## config.mk

```make
export PLATFORM = ihp-sg13g2
export DESIGN_NAME = param_seq_alu_flat
export DESIGN_NICKNAME = d
export VERILOG_FILES = /design/src/rtl/alu_pkg.sv /design/src/rtl/param_seq_alu_if.sv /design/src/rtl/alu_iter_core.sv /design/src/rtl/param_seq_alu.sv /design/src/flat_wrapper.sv
export SDC_FILE = /design/constraint.sdc
export NUM_CORES = 1
export LEC_CHECK = 0
export ABC_CLOCK_PERIOD_IN_PS = 4800
export BUFFER_PORTS_ARGS = -buffer_cell sg13g2_buf_1
export CAP_MARGIN = 5
export CORE_MARGIN = 20
export CORE_UTILIZATION = 50
export CTS_CLUSTER_SIZE = 4
export DETAILED_ROUTE_END_ITERATION = 16
export GPL_ROUTABILITY_DRIVEN = 0
export PLACE_DENSITY = 0.68
export SLEW_MARGIN = 40
export SYNTH_ARGS = -nofsm -noshare
export SYNTH_HDL_FRONTEND = slang
export SYNTH_SLANG_ARGS = --single-unit
```

## constraint.sdc

```tcl
create_clock -name clk -period 4.8 [get_ports clk]
set_input_delay 0.72 -clock clk [delete_from_list [all_inputs] [get_ports clk]]
set_output_delay 0.72 -clock clk [all_outputs]
set_load 0.02 [all_outputs]
```

## src/rtl/alu_pkg.sv

```systemverilog
// -----------------------------------------------------------------------------
// alu_pkg
// Shared definitions for param_seq_alu: operation codes, FSM states, the
// iterative-core mode select and the bit positions of the packed flag vector.
// -----------------------------------------------------------------------------
package alu_pkg;

  typedef enum logic [2:0] {
    OP_ADD = 3'b000,
    OP_SUB = 3'b001,
    OP_XOR = 3'b010,
    OP_SHL = 3'b011,
    OP_SHR = 3'b100,
    OP_AND = 3'b101,
    OP_OR  = 3'b110,
    OP_MUL = 3'b111
  } op_e;

  typedef enum logic [1:0] {
    ST_IDLE = 2'd0,
    ST_EXEC = 2'd1,
    ST_DONE = 2'd2
  } state_e;

  typedef enum logic [1:0] {
    MODE_SHL = 2'd0,
    MODE_SHR = 2'd1,
    MODE_MUL = 2'd2
  } iter_mode_e;

  // Bit positions inside the registered flag vector.
  localparam int FLAG_CARRY = 0;
  localparam int FLAG_ZERO  = 1;
  localparam int FLAG_OVF   = 2;
  localparam int FLAG_ERR   = 3;
  localparam int FLAG_W     = 4;

  function automatic logic [FLAG_W-1:0] make_flags(input logic carry, input logic zero,
                                                   input logic ovf, input logic err);
    logic [FLAG_W-1:0] f;
    f             = '0;
    f[FLAG_CARRY] = carry;
    f[FLAG_ZERO]  = zero;
    f[FLAG_OVF]   = ovf;
    f[FLAG_ERR]   = err;
    return f;
  endfunction

endpackage

```

## src/rtl/param_seq_alu_if.sv

```systemverilog
// -----------------------------------------------------------------------------
// param_seq_alu_if
// Operand/result handshake bundle of param_seq_alu.
//   master : operand source / result sink (register file + writeback side)
//   slave  : the ALU itself
// Signals: in_valid/in_ready/op/data1/data2 (operand channel),
//          out_valid/out_ready/result/carry/zero/ovf/err (result channel).
// -----------------------------------------------------------------------------
interface param_seq_alu_if #(
  parameter int WIDTH = 8
);
  logic             in_valid;
  logic             in_ready;
  logic [2:0]       op;
  logic [WIDTH-1:0] data1;
  logic [WIDTH-1:0] data2;
  logic             out_valid;
  logic             out_ready;
  logic [WIDTH-1:0] result;
  logic             carry;
  logic             zero;
  logic             ovf;
  logic             err;

  modport master (
    output in_valid, op, data1, data2, out_ready,
    input  in_ready, out_valid, result, carry, zero, ovf, err
  );

  modport slave (
    input  in_valid, op, data1, data2, out_ready,
    output in_ready, out_valid, result, carry, zero, ovf, err
  );
endinterface

```

## src/rtl/alu_iter_core.sv

```systemverilog
// -----------------------------------------------------------------------------
// alu_iter_core
// Shared multi-cycle datapath: 1-bit-per-cycle logical shift left/right and
// unsigned shift-add multiply, with its own step counter.
// Ports:
//   clk, rst_n      clock, synchronous active-low reset
//   start_i         load operands and begin (ignored counts of 0 are never issued)
//   mode_i          SHL / SHR / MUL
//   a_i             value to shift, or multiplicand
//   b_i             multiplier (MUL only)
//   cnt_i           number of steps to run (>= 1)
//   done_o          high during the final step
//   result_o        value after the current step (valid with done_o)
//   carry_o         bit shifted out by the current step, or |high product
// -----------------------------------------------------------------------------
module alu_iter_core
  import alu_pkg::*;
#(
  parameter int WIDTH = 8,
  parameter int CW    = $clog2(WIDTH + 1)
) (
  input  logic             clk,
  input  logic             rst_n,
  input  logic             start_i,
  input  iter_mode_e       mode_i,
  input  logic [WIDTH-1:0] a_i,
  input  logic [WIDTH-1:0] b_i,
  input  logic [CW-1:0]    cnt_i,
  output logic             done_o,
  output logic [WIDTH-1:0] result_o,
  output logic             carry_o
);

  logic             busy_q;
  iter_mode_e       mode_q;
  logic [CW-1:0]    cnt_q;
  logic [WIDTH-1:0] lo_q, lo_d;    // shift value, or multiplier / product low half
  logic [WIDTH-1:0] hi_q, hi_d;    // product high half
  logic [WIDTH-1:0] mcand_q;
  logic [WIDTH:0]   sum;
  logic             carry_d;

  // NOTE: every signal written here gets a default first, so no path leaves it
  // unassigned and no latch is inferred.
  always_comb begin
    lo_d    = lo_q;
    hi_d    = hi_q;
    carry_d = 1'b0;
    sum     = '0;
    case (mode_q)
      MODE_SHL: begin
        lo_d    = {lo_q[WIDTH-2:0], 1'b0};
        carry_d = lo_q[WIDTH-1];
      end
      MODE_SHR: begin
        lo_d    = {1'b0, lo_q[WIDTH-1:1]};
        carry_d = lo_q[0];
      end
      MODE_MUL: begin
        // Add multiplicand when the current multiplier LSB is set, then shift
        // the 2*WIDTH product right; the sum's carry enters the top.
        sum          = {1'b0, hi_q} + (lo_q[0] ? {1'b0, mcand_q} : '0);
        {hi_d, lo_d} = {sum, lo_q[WIDTH-1:1]};
        carry_d      = |hi_d;
      end
      default: ;
    endcase
  end

  assign done_o   = busy_q && (cnt_q == CW'(1));
  assign result_o = lo_d;
  assign carry_o  = carry_d;

  // NOTE: sequential state uses non-blocking assignments so every register
  // samples the pre-edge values, independent of statement order.
  always_ff @(posedge clk) begin
    // NOTE: reset is synchronous; it is only seen on a rising clock edge.
    if (!rst_n) begin
      busy_q  <= 1'b0;
      mode_q  <= MODE_SHL;
      cnt_q   <= '0;
      lo_q    <= '0;
      hi_q    <= '0;
      mcand_q <= '0;
    end else if (start_i) begin
      busy_q  <= 1'b1;
      mode_q  <= mode_i;
      cnt_q   <= cnt_i;
      lo_q    <= (mode_i == MODE_MUL) ? b_i : a_i;
      hi_q    <= '0;
      mcand_q <= a_i;
    end else if (busy_q) begin
      lo_q  <= lo_d;
      hi_q  <= hi_d;
      cnt_q <= cnt_q - CW'(1);
      if (cnt_q == CW'(1)) busy_q <= 1'b0;
    end
  end

endmodule

```

## src/rtl/param_seq_alu.sv

```systemverilog
// -----------------------------------------------------------------------------
// param_seq_alu
// Clocked WIDTH-bit ALU between the operand register file and writeback.
// Single-cycle ops (ADD/SUB/XOR/AND/OR) complete on the accept edge; shifts
// and multiply run in alu_iter_core. Result and flags are registered and held
// in DONE until out_ready.
// Ports:
//   clk, rst_n   clock, synchronous active-low reset
//   bus          param_seq_alu_if.slave: operand and result handshakes
// Build option:
//   ALU_MUL_EN   defined: op 111 is an iterative unsigned multiply;
//                undefined: op 111 is illegal (err=1, result=0).
// -----------------------------------------------------------------------------
module param_seq_alu
  import alu_pkg::*;
#(
  parameter int WIDTH = 8
) (
  input  logic           clk,
  input  logic           rst_n,
  param_seq_alu_if.slave bus
);

  localparam int CW = $clog2(WIDTH + 1);

  state_e            state_q;
  logic [WIDTH-1:0]  result_q;
  logic [FLAG_W-1:0] flags_q;

  logic              accept;
  logic [WIDTH-1:0]  a, b;
  logic [WIDTH:0]    ext_sum, ext_diff;
  logic [CW-1:0]     amount;
  logic [WIDTH-1:0]  res_c;
  logic              carry_c, ovf_c, err_c, iter_c;
  iter_mode_e        mode_c;
  logic [CW-1:0]     cnt_c;

  logic              core_done;
  logic [WIDTH-1:0]  core_res;
  logic              core_carry;

  assign a      = bus.data1;
  assign b      = bus.data2;
  assign accept = bus.in_valid && (state_q == ST_IDLE);

  // Shift amounts saturate at WIDTH: everything has been shifted out by then.
  assign amount = ({1'b0, b} >= (WIDTH + 1)'(WIDTH)) ? CW'(WIDTH) : CW'(b);

  always_comb begin
    res_c    = '0;
    carry_c  = 1'b0;
    ovf_c    = 1'b0;
    err_c    = 1'b0;
    iter_c   = 1'b0;
    mode_c   = MODE_SHL;
    cnt_c    = amount;
    ext_sum  = {1'b0, a} + {1'b0, b};
    ext_diff = {1'b0, a} - {1'b0, b};
    case (op_e'(bus.op))
      OP_ADD: begin
        res_c   = ext_sum[WIDTH-1:0];
        carry_c = ext_sum[WIDTH];
        ovf_c   = (a[WIDTH-1] == b[WIDTH-1]) && (ext_sum[WIDTH-1] != a[WIDTH-1]);
      end
      OP_SUB: begin
        res_c   = ext_diff[WIDTH-1:0];
        carry_c = ext_diff[WIDTH];  // borrow
        ovf_c   = (a[WIDTH-1] != b[WIDTH-1]) && (ext_diff[WIDTH-1] != a[WIDTH-1]);
      end
      OP_XOR: res_c = a ^ b;
      OP_AND: res_c = a & b;
      OP_OR:  res_c = a | b;
      OP_SHL, OP_SHR: begin
        // A zero shift completes immediately with the operand unchanged.
        res_c  = a;
        iter_c = (amount != '0);
        mode_c = (op_e'(bus.op) == OP_SHL) ? MODE_SHL : MODE_SHR;
      end
`ifdef ALU_MUL_EN
      OP_MUL: begin
        iter_c = 1'b1;
        mode_c = MODE_MUL;
        cnt_c  = CW'(WIDTH);
      end
`else
      OP_MUL: err_c = 1'b1;
`endif
      default: err_c = 1'b1;
    endcase
  end

  alu_iter_core #(.WIDTH(WIDTH), .CW(CW)) u_iter_core (
    .clk      (clk),
    .rst_n    (rst_n),
    .start_i  (accept && iter_c),
    .mode_i   (mode_c),
    .a_i      (a),
    .b_i      (b),
    .cnt_i    (cnt_c),
    .done_o   (core_done),
    .result_o (core_res),
    .carry_o  (core_carry)
  );

  always_ff @(posedge clk) begin
    if (!rst_n) begin
      state_q  <= ST_IDLE;
      result_q <= '0;
      flags_q  <= '0;
    end else begin
      case (state_q)
        ST_IDLE: begin
          if (accept) begin
            if (iter_c) begin
              state_q <= ST_EXEC;
            end else begin
              result_q <= res_c;
              flags_q  <= make_flags(carry_c, res_c == '0, ovf_c, err_c);
              state_q  <= ST_DONE;
            end
          end
        end
        ST_EXEC: begin
          if (core_done) begin
            result_q <= core_res;
            flags_q  <= make_flags(core_carry, core_res == '0, 1'b0, 1'b0);
            state_q  <= ST_DONE;
          end
        end
        ST_DONE: begin
          // No new accept here: the earliest next accept is the following IDLE cycle.
          if (bus.out_ready) state_q <= ST_IDLE;
        end
        default: state_q <= ST_IDLE;
      endcase
    end
  end

  assign bus.in_ready  = (state_q == ST_IDLE);
  assign bus.out_valid = (state_q == ST_DONE);
  assign bus.result    = result_q;
  assign bus.carry     = flags_q[FLAG_CARRY];
  assign bus.zero      = flags_q[FLAG_ZERO];
  assign bus.ovf       = flags_q[FLAG_OVF];
  assign bus.err       = flags_q[FLAG_ERR];

endmodule

```

## src/flat_wrapper.sv

```systemverilog
// flat-port wrapper written by rule: the top's interface ports become plain ports
module param_seq_alu_flat import alu_pkg::*;
#(
  parameter int WIDTH = 8
)
  (clk, rst_n, bus_in_valid, bus_op, bus_data1, bus_data2, bus_out_ready, bus_in_ready, bus_out_valid, bus_result, bus_carry, bus_zero, bus_ovf, bus_err);
  param_seq_alu_if #(.WIDTH(WIDTH)) bus_i ();
  input  logic clk;
  input  logic rst_n;
  input wire logic [$bits(bus_i.in_valid)-1:0] bus_in_valid;
  input wire logic [$bits(bus_i.op)-1:0] bus_op;
  input wire logic [$bits(bus_i.data1)-1:0] bus_data1;
  input wire logic [$bits(bus_i.data2)-1:0] bus_data2;
  input wire logic [$bits(bus_i.out_ready)-1:0] bus_out_ready;
  output wire logic [$bits(bus_i.in_ready)-1:0] bus_in_ready;
  output wire logic [$bits(bus_i.out_valid)-1:0] bus_out_valid;
  output wire logic [$bits(bus_i.result)-1:0] bus_result;
  output wire logic [$bits(bus_i.carry)-1:0] bus_carry;
  output wire logic [$bits(bus_i.zero)-1:0] bus_zero;
  output wire logic [$bits(bus_i.ovf)-1:0] bus_ovf;
  output wire logic [$bits(bus_i.err)-1:0] bus_err;
  assign bus_i.in_valid = bus_in_valid;
  assign bus_i.op = bus_op;
  assign bus_i.data1 = bus_data1;
  assign bus_i.data2 = bus_data2;
  assign bus_i.out_ready = bus_out_ready;
  assign bus_in_ready = bus_i.in_ready;
  assign bus_out_valid = bus_i.out_valid;
  assign bus_result = bus_i.result;
  assign bus_carry = bus_i.carry;
  assign bus_zero = bus_i.zero;
  assign bus_ovf = bus_i.ovf;
  assign bus_err = bus_i.err;
  param_seq_alu #(.WIDTH(WIDTH)) u_core (.clk(clk), .rst_n(rst_n), .bus(bus_i));
endmodule
```

---- After elaboration in Yosys (flattened, before gate mapping) ----
Cells that the tools add are included.
operators by class
  add/subtract/negate cells ............... 4
  magnitude comparators ................... 1
  equal/unequal tests ..................... 21
  muxes and demuxes ....................... 32
  bitwise operators ....................... 4
  reductions and logical operators ........ 19
operator list
  operator                                                                             number
  8-bit two-way mux                                                                    7
  8-bit one-hot mux with 6 select lines                                                1
  4-bit two-way mux                                                                    6
  8-bit one-hot mux with 3 select lines                                                1
  8-bit zero test                                                                      2
  8-bit one-hot mux with 2 select lines                                                1
  3-bit == test, second input constant                                                 4
  2-bit two-way mux                                                                    5
  8-bit by 8-bit adder with 9-bit output                                               1
  8-bit by 9-bit adder with 9-bit output                                               1
  8-bit by 8-bit subtractor with 9-bit output                                          1
  8-bit bitwise AND                                                                    1
  8-bit by 4-bit greater-or-equal comparator with 1-bit output, second input constant  1
  8-bit bitwise OR                                                                     1
  4-bit one-hot mux with 2 select lines                                                1
  8-bit OR reduction                                                                   1
  8-bit bitwise XOR                                                                    1
  2-bit == test, second input constant                                                 3
  3-bit by 2-bit == test with 1-bit output, second input constant                      2
  1-bit two-way mux                                                                    6
  2-bit one-hot mux with 3 select lines                                                1
  1-bit logical AND                                                                    5
  2-bit by 1-bit == test with 1-bit output, second input constant                      2
  4-bit by 1-bit == test with 1-bit output, second input constant                      1
  17 further kinds                                                                     25
word-level totals
  register bits after elaboration ......... 45
  logic and storage cells ................. 90

---- Logic depth before layout (Yosys ltp) ----
Gate-level depths: netlist of run 1.
  word-level depth ........................ 7
  depth in mapped cells ................... 12
  gate-level depth less buffers ........... 9

---- By module ----
Synthesis of run 1 repeated with hierarchy kept, for this count alone.
unflattened totals
  cell total of the unflattened synthesis .. 760
  area total of the unflattened synthesis .. 9292.6 sq um
modules (own cells, without submodules)
  module         times used  cells an instance  area each (sq um)  seq. area each (sq um)
  alu_iter_core  1           353                4704.4             1518.7
  param_seq_alu  1           407                4588.2             685.8

---- Worst setup path before layout of run 1 ----
No wires, ideal clock.
  path kind ............................... input -> register
  start point ............................. input port bus_data2[0]
  end point ............................... register u_core.flags_q[1]
  setup time .............................. 0.120 ns
  data arrival time ....................... 1.998 ns
  path slack .............................. 2.683 ns
  stages on the path ...................... 12
  path buffers ............................ 3
  cell sequence ........................... buf_8 nor2b_2 a21o_1 buf_4 a21o_1 a221oi_1 buf_4 a21o_1 and4_1 o21ai_1 or4_1 nand3_1
on the way
  cells in the longest elaborated chain, start to end .. 6
  elaborated cells between the ends (all ways) .. 16
  those cells by class .................... 2 x add/sub; 1 x order compare; 1 x eq/ne; 6 x mux; 3 x bitwise; 3 x reduce/logical
ends and longest elaborated chain
  element                                                                       RTL line                                   source
  from (decl)                                                                   flat_wrapper.sv:13                         input wire logic [$bits(bus_i.data2)-1:0] bus_data2;
  8-bit by 8-bit subtractor with 9-bit output (tied with other cells)           param_seq_alu.sv:59                        ext_diff = {1'b0, a} - {1'b0, b};
  8-bit one-hot mux with 6 select lines or 4-bit two-way mux (tied branches)    param_seq_alu.sv:60, param_seq_alu.sv:48
  8-bit zero test or 4-bit nonzero test (tied branches)                         param_seq_alu.sv:119, param_seq_alu.sv:77
  4-bit two-way mux or 1-bit two-way mux (tied branches)                        param_seq_alu.sv:115, param_seq_alu.sv:60
  4-bit two-way mux or 2-bit inequality test (tied branches)                    -
  4-bit one-hot mux with 2 select lines or 4-bit AND reduction (tied branches)  -
  to (signal assigned)                                                          param_seq_alu.sv:119                       flags_q <= make_flags(carry_c, res_c == '0, ovf_c, err_c);
  to (signal assigned)                                                          param_seq_alu.sv:127                       flags_q <= make_flags(core_carry, core_res == '0, 1'b0, 1'b0);
  to (decl)                                                                     param_seq_alu.sv:28                        logic [FLAG_W-1:0] flags_q;
Parallel ways exist; a longest one is shown, timed or not. The select of a mux whose other input is x is not followed.
A chain may end at the register's enable or synchronous reset.

---- Final worst setup path of run 1 ----
  start point ............................. input port bus_data2[1]
  end point ............................... register u_core.flags_q[1]
Same word-level chain as after synthesis.

==> metrics.txt, run 1 <==
final critical path time including I/O delays and setup=2.508 ns; endpoint type of the worst setup path=flip-flop; setup repair after global routing missed its margin=false; leading cell type by number of instances after synthesis=sg13g2_a21oi_1; CTS Root Cell=sg13g2_buf_4; Metal4 global-route usage=0; NumNets Final=542; cell with the largest stage delay on the worst path=sg13g2_a221oi_1; Final setup violation count=0; worst-margin pin slew=0.4814 ns; count of endpoints failing hold in the final timing report=0; Global Route Usage Sum=0.07693; largest net degree at the start of global routing=9; clock latency on the worst-skew pair=0.20 ns; die outline height=144.8 um; Core Footprint=10680 sq um; PortBufs=36; Rows=27; via count of the first global-routing pass=3266; cell type with the largest total area after synthesis=sg13g2_dfrbpq_1; most prevalent standard cell on the critical path=sg13g2_a21o_1; number of cells on the worst hold path=2; setup TNS after final layout=0 ns; Static Leakage=314.9 nW; number of buffers added by the clock tree synthesis step=5; Min-Delay Endpoint=u_core.bus.result[4]; residual DRC count=0; remaining antenna violation count=0; full die area=20980 sq um; power per cell area=102.7 nW/um^2; Worst Hold Launch=u_core.bus.result[4]; DIE WIDTH=144.8 um; Worst EP required=4.88 ns; worst path arrival time=2.59 ns; Iter 0 DRT Violations=201; Max Cap Violations=0; clock-pin slew of the registers on the worst-case setup and hold paths=0.05 ns; proportion of layout cells with a drive suffix above 1=0.01354; hold bufs inserted after CTS=0; Sink Count=28; CTS tree=done; post-synthesis average cell area=12.13 sq um; Final Skew=0.004507 ns; router iterations before antenna repair=4; max-slew violation total from the final report=0; grt ovf=0; worst ir drop on vdd=0.0009565 V; result of the run=finished, final reports clean; Critical Path Start Type=input pin; CTS max path bufs=2; Final HPWL DP=9885 um; via/cell ratio=6.495; R2R Setup Slk=3.18 ns; gate count after technology mapping=453; number of distinct library cell variants in the gate-level netlist after synthesis=33; maximum frequency from static timing analysis=398.7 MHz; I/O pins=37; class of the tightest hold or removal check=flip-flop to flip-flop; reg2reg end=u_core.flags_q[0]; global route hottest layer=Metal2; via total after detailed routing=3358; Clock H-tree levels=2; Final period util=0.5225; share of the yosys chip area belonging to registers=0.2496; number of antenna diodes=0; maximum fanout count along the critical path=8; dominant register cell in the synthesized netlist=sg13g2_dfrbpq_1; Taps Inserted=0; peak per-stage delay on the critical path=0.41 ns; wire length per cell after detailed routing=23.09 um; fraction of synthesized cell area taken by the top area cell type=0.2496; number of warnings printed during yosys synthesis=1; number of max-fanout violations in the final report=0; Synth-to-Final Area Change=5.943%; path depth of the worst reg2reg path=8; WS Path Type=input pin to flip-flop; flip-flop and latch count after synthesis=28; antenna violations before repair=0; post-CTS setup repair buffer count=0; initial core utilization=0.5146; worst rel slew slack=0.8080; wire length of the first global-routing pass=19290 um; routing usage on Metal3=0.1311; final core area utilization=0.5452; commonest cells in the synthesized netlist=sg13g2_a21oi_1, sg13g2_nor2_1, sg13g2_nand2_1, sg13g2_o21ai_1, sg13g2_dfrbpq_1; worst r2r src=u_core.state_q[1]; Synth Cell Area=5496 sq um; worst-path cell chain=buf_1 > buf_1 > nand2b_1 > a21o_1 > a21o_1 > a221oi_1 > a21o_1 > and4_1 > o21ai_1 > or4_1 > nand3_1; wirelength, routed=11940 um; leading post-synthesis cells by cell area=sg13g2_dfrbpq_1, sg13g2_a21oi_1, sg13g2_nor2_1, sg13g2_o21ai_1, sg13g2_nand2_1; Post-CTS Resized=0; Metal2 usage in global routing=0.1822
## flip-flops by register name, indices dropped and copies added (netlist names)
name,flops
u_core.bus.result,8
u_core.flags_q,4
u_core.state_q,2
u_core.u_iter_core.busy_q,1
u_core.u_iter_core.cnt_q,4
u_core.u_iter_core.lo_q,8
u_core.u_iter_core.mode_q,1
## metal layers
metal / wire length (um) / share of wire
Metal2: 5824 / 0.49
Metal3: 5779 / 0.48
Metal4: 332 / 0.028
Metal5: 3 / 0.00025
## layout by cell type, fill, tap and decap left out
cell type / n
sg13g2_buf_1: 76
sg13g2_a21oi_1: 61
sg13g2_nor2_1: 48
sg13g2_nand2_1: 42
sg13g2_o21ai_1: 37
sg13g2_dfrbpq_1: 28
sg13g2_tiehi: 28
sg13g2_nor2b_1: 21
sg13g2_inv_1: 19
sg13g2_a21o_1: 16
sg13g2_a221oi_1: 16
sg13g2_nor3_1: 14
sg13g2_nand2b_1: 13
sg13g2_a22oi_1: 13
sg13g2_nand3_1: 13
sg13g2_and2_1: 10
sg13g2_or2_1: 9
sg13g2_nand4_1: 9
sg13g2_mux2_1: 8
sg13g2_nor4_1: 6
sg13g2_xor2_1: 5
sg13g2_buf_4: 5
sg13g2_and3_1: 4
sg13g2_xnor2_1: 4
sg13g2_or3_1: 3
sg13g2_nor2b_2: 2
sg13g2_and4_1: 2
sg13g2_nand3b_1: 2
sg13g2_or4_1: 2
sg13g2_mux4_1: 1
## worst max path at each step
stage / start / end
floorplan: bus_data2[0] / u_core.flags_q[1]
global placement: bus_data2[1] / u_core.flags_q[1]
detailed placement: bus_data2[1] / u_core.flags_q[1]
CTS: bus_data2[1] / u_core.flags_q[1]
global route: bus_data1[2] / u_core.flags_q[1]
finish: bus_data2[1] / u_core.flags_q[1]
## power breakdown
part	internal, W	switching, W
registers	0.000338	0.00000789
logic	0.0000632	0.000102
clock network	0.0000386	0.0000476
## critical path, delay by kind of cell
family,cells,cell delay (ns)
AND/OR/NAND/NOR,4,0.57
AO/OA/AOI/OAI,5,1.07
buffers and inverters,2,0.23
## stage by stage
| stage | hold slack (ns) | std cells | area (sq um) | power (W) | setup WS, ns |
|---|---|---|---|---|---|
| after floorplan | 0.3331 | 480 | 5692 | 0.0004796 | 2.683 |
| after global placement | 0.2936 | 512 | 5750 | 0.0005113 | 2.163 |
| after detailed placement | 0.2930 | 512 | 5750 | 0.0005132 | 2.118 |
| after CTS | 0.3079 | 517 | 5822 | 0.0005978 | 2.316 |
| after global routing | 0.3282 | 517 | 5822 | 0.0006275 | 2.180 |
| final | 0.3073 | 517 | 5822 | 0.0005978 | 2.292 |
## logic make-up after synthesis
| family | count (synthesis) | synth area share |
|---|---|---|
| xor+xnor | 9 | 0.02377 |
| buf+inv | 63 | 0.1086 |
| compound gates | 143 | 0.2667 |
| other cells | 1 | 0.001321 |
| simple gates | 200 | 0.3166 |
| flops | 28 | 0.2496 |
| mux | 9 | 0.03335 |
## cell type report
class / count / area (sq um)
fillers: 674 / 4857
multi-input cells: 361 / 3520
flip-flops and latches: 28 / 1372
repair buffers: 76 / 551.6
tie cells: 28 / 203.2
inverters: 19 / 103.4
clock buffers: 5 / 72.58
No activity file was read; power rests on OpenSTA's default activity.
==> run 2, diff against run 1 <==
- ABC_AREA: not set -> 1
- ABC_CLOCK_PERIOD_IN_PS: 4800 -> 2020
- PLACE_DENSITY: 0.68 -> 0.73
- clock period: 4.8 -> 2.02 ns (I/O delays scaled with it)
==> metrics.txt, run 2 <==
worst path arrival time=1.73 ns (-0.86 ns); die outline height=133.7 um (-7.7%); router iterations before antenna repair=4 (unchanged); number of max-fanout violations in the final report=0 (unchanged); gate count after technology mapping=378 (-17%); area occupied by multi-input gates=2609 sq um (-26%); filler cell count=532 (-21%); Clock H-tree levels=2 (unchanged); residual DRC count=0 (unchanged); clock-pin slew of the registers on the worst-case setup and hold paths=0.05 ns (about the same); Rows=24 (-11%); Post-CTS Resized=0 (unchanged); Global Route Usage Sum=0.07771 (+0.0007758); via total after detailed routing=2718 (-19%); setup TNS after final layout=0 ns (unchanged); origin of the worst setup path=bus_op[2]; Iter 0 DRT Violations=188 (-6.5%); hold bufs inserted after CTS=0 (unchanged); DIE WIDTH=133.7 um (-7.7%); maximum fanout count along the critical path=8 (unchanged); Final Skew=0.01488 ns (+0.01037 ns); Sink Count=28 (unchanged); WS Path Type=input pin to flip-flop; Taps Inserted=0 (unchanged); flip-flop and latch count after synthesis=28 (unchanged); worst ir drop on vdd=0.004960 V (+420%); result of the run=finished, final reports clean; PortBufs=36 (unchanged); Static Leakage=226.0 nW (-28%); Core Footprint=8448 sq um (-21%); power per cell area=284.5 nW/um^2 (+180%); post-CTS setup repair buffer count=0 (unchanged); post-route worst setup slack=0.3570 ns (-1.935 ns); wire length per cell after detailed routing=21.72 um (-6.0%); Synth Cell Area=4389 sq um (-20%); leading cell type in the layout, fill and taps excluded=sg13g2_nand2_1; Synth-to-Final Area Change=12.61%; Worst Hold Launch=u_core.flags_q[2]; worst r2r src=u_core.u_iter_core.cnt_q[1]; Critical Path Start Type=input pin; commonest cells in the synthesized netlist=sg13g2_nand2_1, sg13g2_inv_1, sg13g2_nor2_1, sg13g2_a21oi_1, sg13g2_o21ai_1; I/O pins=37 (unchanged); NumNets Final=477 (-12%); Final HPWL DP=8163 um (-17%); CTS tree=done; number of buffers added by the clock tree synthesis step=5 (unchanged); largest net degree at the start of global routing=9 (unchanged); maximum frequency from static timing analysis=601.3 MHz; Worst EP required=2.09 ns (-2.79 ns); number of distinct library cell variants in the gate-level netlist after synthesis=30 (-9.1%); via/cell ratio=6.013 (-7.4%); post-synthesis average cell area=11.61 sq um (-4.3%); class of the tightest hold or removal check=flip-flop to flip-flop; final design area excluding fillers=4942 sq um (-15%); CTS max path bufs=2 (unchanged); share of the yosys chip area belonging to registers=0.3125 (+0.06293); antenna violations before repair=0 (unchanged); post-placement cell area=4870 sq um (-15%); non-filler instance count after layout=452 (-13%); leading post-synthesis cells by cell area=sg13g2_dfrbpq_1, sg13g2_nand2_1, sg13g2_a21oi_1, sg13g2_o21ai_1, sg13g2_nor2_1; worst setup slack after placement=0.1512 ns (-1.967 ns); final critical path time including I/O delays and setup=1.663 ns; count of endpoints failing hold in the final timing report=0 (unchanged); remaining antenna violation count=0 (unchanged); number of warnings printed during yosys synthesis=1 (unchanged); dominant register cell in the synthesized netlist=sg13g2_dfrbpq_1; full die area=17870 sq um (-15%); wirelength, routed=9816 um (-18%); worst-margin pin slew=0.3200 ns (-0.1614 ns); leading cell type by number of instances after synthesis=sg13g2_nand2_1; Final period util=0.8233; CTS Root Cell=sg13g2_buf_4; Final setup violation count=0 (unchanged); clock latency on the worst-skew pair=0.20 ns (about the same); flip-flop and latch area=1372 sq um (unchanged); cell type with the largest total area after synthesis=sg13g2_dfrbpq_1; grt ovf=0 (unchanged); commonest cells after routing, fill and taps aside=sg13g2_nand2_1, sg13g2_buf_1, sg13g2_inv_1; wire length of the first global-routing pass=16010 um (-17%); proportion of layout cells with a drive suffix above 1=0.09292 (+0.07938); endpoint type of the worst setup path=flip-flop; worst rel slew slack=0.8724 (+0.06437); initial core utilization=0.5195 (+0.004934); max-slew violation total from the final report=0 (unchanged); instance count after placement with tap cells included=447 (-13%); final hold slack=0.3069 ns (-0.0004140 ns); Max Cap Violations=0 (unchanged); fraction of synthesized cell area taken by the top area cell type=0.3125 (+0.06293); setup repair after global routing missed its margin=false; via count of the first global-routing pass=2647 (-19%); number of antenna diodes=0 (unchanged)
## run 2: cell types whose count changed after synthesis, moves of 14 or more
| cell | before | now |
|---|---|---|
| sg13g2_inv_1 | 19 | 46 |
| sg13g2_a21o_1 | 16 | 0 |
| sg13g2_nand3_1 | 13 | 27 |
| sg13g2_a21oi_1 | 61 | 41 |
| sg13g2_nor2b_1 | 21 | 2 |
| sg13g2_nand2_2 | 0 | 18 |
## run 2: cell families after synthesis
family                 Yosys count  share of synthesized area
AND/OR/NAND/NOR                180                     0.3493
buffers and inverters           63                    0.09136
other                            1                   0.001654
AO/OA/AOI/OAI                  100                     0.2253
XOR/XNOR                         6                    0.01984
flip-flops                      28                     0.3125
## run 2: per-stage QoR
step                      total power, W  utilization
after floorplan                 0.001090            -
after global placement          0.001195       0.5765
after detailed placement        0.001201       0.5765
after CTS                       0.001413       0.5851
after global routing            0.001478       0.5851
final                           0.001406       0.5851
## run 2: cell type report
class,count,share of cell area
Multi-Input combinational cell,286,0.5279
Sequential cell,28,0.2775
Timing Repair Buffer,52,0.07709
Inverter,53,0.06167
Tie cell,28,0.04112
Clock buffer,5,0.01468
## run 2: worst paths after layout
path                                     end  slack, ns  cells after the start
setup / recovery  u_core.u_iter_core.lo_q[1]       0.36                     12
hold / removal             u_core.flags_q[2]       0.31                      2
setup reg to reg           u_core.flags_q[1]       0.55                      9
hold reg to reg            u_core.flags_q[2]       0.31                      2
## run 2: report_power, final
group	internal (W)	switching, W
registers	0.000817	0.0000226
clock network	0.0000919	0.000122
logic	0.000117	0.000235
## run 2: worst max-delay path: stages
cell,delay [ns]
sg13g2_buf_1,0.19
sg13g2_inv_4,0.09
sg13g2_nor3_1,0.15
sg13g2_nand2b_2,0.20
sg13g2_nand3_1,0.12
sg13g2_inv_2,0.08
sg13g2_nand2_1,0.08
sg13g2_buf_1,0.14
sg13g2_buf_1,0.16
sg13g2_nor2_1,0.10
sg13g2_a221oi_1,0.06
sg13g2_nor2_1,0.07
## run 2: metal layers
layer	share of wire	wire length, um	GRT usage	vias to the layer above
Metal3	0.44	4333	0.1188	96
Metal4	0.053	521	0.001611	0
Metal5	0	0	0	-
Metal1	-	-	-	1403
Metal2	0.51	4960	0.2013	1219
==> run 3, diff against run 2 <==
- ABC_CLOCK_PERIOD_IN_PS: 2020 -> 1610
- PLACE_DENSITY: 0.73 -> 0.7
- clock period: 2.02 -> 1.61 ns (I/O delays scaled with it)
==> metrics.txt, run 3 (same netlist as run 2, synthesis figures left out) <==
CTS max path bufs=2 (unchanged); Metal2 Routed Length=5401 um (+8.9%); residual DRC count=0 (unchanged); flip-flop and latch area=1372 sq um (unchanged); Sink Count=28 (unchanged); peak per-stage delay on the critical path=0.10 ns (-0.10 ns); number of antenna diodes=0 (unchanged); proportion of layout cells with a drive suffix above 1=0.09703 (+0.004109); highest routed layer=Metal4; power per cell area=337.2 nW/um^2 (+19%); CTS tree=done; most prevalent standard cell on the critical path=sg13g2_nand2_1; die outline height=133.7 um (unchanged); worst path arrival time=1.50 ns (-0.23 ns); Taps Inserted=0 (unchanged); worst-path cell chain=buf_1 > inv_2 > nand2_1 > nand2_2 > inv_1 > nand2_2 > nand3_1 > nand3_1 > nand2_1 > nand2_1 > nand2_2 > nand2_2 > nand3_1 > nand2_1 > nor2_1 > nor2b_2 > nand3_1 > nand2_1 > a21oi_1; wire length per cell after detailed routing=20.06 um (-7.6%); final core area utilization=0.6338 (+0.04875); area occupied by multi-input gates=2609 sq um (unchanged); grt ovf=0 (unchanged); Metal4 wire length=354 um (-32%); endpoint type of the worst setup path=flip-flop; leading cell type in the layout, fill and taps excluded=sg13g2_buf_1; clock-pin slew of the registers on the worst-case setup and hold paths=0.05 ns (about the same); commonest cells after routing, fill and taps aside=sg13g2_buf_1, sg13g2_nand2_1, sg13g2_inv_1; Worst EP required=1.68 ns (-0.41 ns); total power=0.001805 W (+28%); via total after detailed routing=2829 (+4.1%); Max Cap Violations=0 (unchanged); router iterations before antenna repair=4 (unchanged); wire length of the first global-routing pass=16360 um (+2.2%); class of the tightest hold or removal check=input pin to flip-flop; wirelength, routed=10130 um (+3.2%); remaining antenna violation count=0 (unchanged); worst ir drop on vdd=0.002147 V (-57%); Core Footprint=8448 sq um (unchanged); Final period util=0.8897; PortBufs=36 (unchanged); worst rel slew slack=0.9041 (+0.03170); via/cell ratio=5.602 (-6.8%); final critical path time including I/O delays and setup=1.432 ns; number of max-fanout violations in the final report=0 (unchanged); clock latency on the worst-skew pair=0.20 ns (about the same); maximum fanout count along the critical path=3 (-5); WS Path Type=input pin to flip-flop; count of endpoints failing hold in the final timing report=0 (unchanged); initial core utilization=0.5195 (unchanged); worst-margin pin slew=0.2405 ns (-0.07948 ns); largest net degree at the start of global routing=9 (unchanged); Rows=24 (unchanged); I/O pins=37 (unchanged); Static Leakage=205.2 nW (-9.2%); CTS Root Cell=sg13g2_buf_4; NumNets Final=530 (+11%); filler cell count=513 (-3.6%); maximum frequency from static timing analysis=698.1 MHz; Final Skew=0.004059 ns (-0.01082 ns); full die area=17870 sq um (unchanged); antenna violations before repair=0 (unchanged); via count of the first global-routing pass=2769 (+4.6%); max-slew violation total from the final report=0 (unchanged); Synth-to-Final Area Change=21.99%; number of buffers added by the clock tree synthesis step=5 (unchanged); Clock H-tree levels=2 (unchanged); post-CTS setup repair buffer count=0 (unchanged); result of the run=finished, final reports clean; WL Metal3=4374 um (+0.95%); Final HPWL DP=8703 um (+6.6%); hold bufs inserted after CTS=0 (unchanged); cell with the largest stage delay on the worst path=sg13g2_buf_1; Global Route Usage Sum=0.08029 (+0.002588); Iter 0 DRT Violations=128 (-32%); Post-CTS Resized=0 (unchanged); Final setup violation count=0 (unchanged); Critical Path Start Type=input pin; DIE WIDTH=133.7 um (unchanged); setup repair after global routing missed its margin=false
## run 3: cell count changes in the layout (fill, tap and decap cells not counted)
cell          delta
sg13g2_buf_1    +46
sg13g2_buf_2     +6
sg13g2_buf_8     +1
## run 3: worst paths after layout
| path | start | endpoint | slack (ns) | depth (start not counted) |
|---|---|---|---|---|
| setup reg to reg | u_core.state_q[0] | u_core.bus.result[6] | 0.18 | 11 |
| setup / recovery | bus_data2[2] | u_core.bus.result[7] | 0.18 | 19 |
| hold reg to reg | u_core.bus.result[7] | u_core.bus.result[7] | 0.31 | 2 |
| hold / removal | bus_out_ready | u_core.state_q[1] | 0.24 | 3 |
## run 3: per-stage QoR
step                setup WS, ns  cell area [sq um]  cells   TNS, ns  hold slack (ns)
finish                    0.1776               5354    505         0           0.2438
global route             0.01443               5354    505         0           0.2456
CTS                       0.1873               5354    505         0           0.2365
detailed placement      -0.01512               5282    500  -0.02857           0.2978
global placement         0.01176               5282    500         0           0.2935
floorplan                 0.2365               4585    405         0           0.2834
## run 3: power breakdown
part / internal, W / switching, W
combinational: 0.000187 / 0.000304
sequential: 0.00103 / 0.0000300
clock: 0.000115 / 0.000143
## run 3: cell type report
class | instances | share of cell area
Sequential cell | 28 | 0.2562
Clock buffer | 5 | 0.01355
Timing Repair Buffer | 105 | 0.1481
Inverter | 53 | 0.05693
Tie cell | 28 | 0.03795
Multi-Input combinational cell | 286 | 0.4873
## run 3: worst max-delay path, delay by kind of cell
family / cells / cell delay [ns]
buffers and inverters: 3 / 0.23
and+or+nand+nor: 15 / 0.95
AOI/OAI and AO/OA: 1 / 0.07
## run 3: per-layer routing
metal	vias up	GRT usage
Metal5	-	0
Metal4	0	0.0002685
Metal3	63	0.1214
Metal2	1252	0.2113
Metal1	1514	-
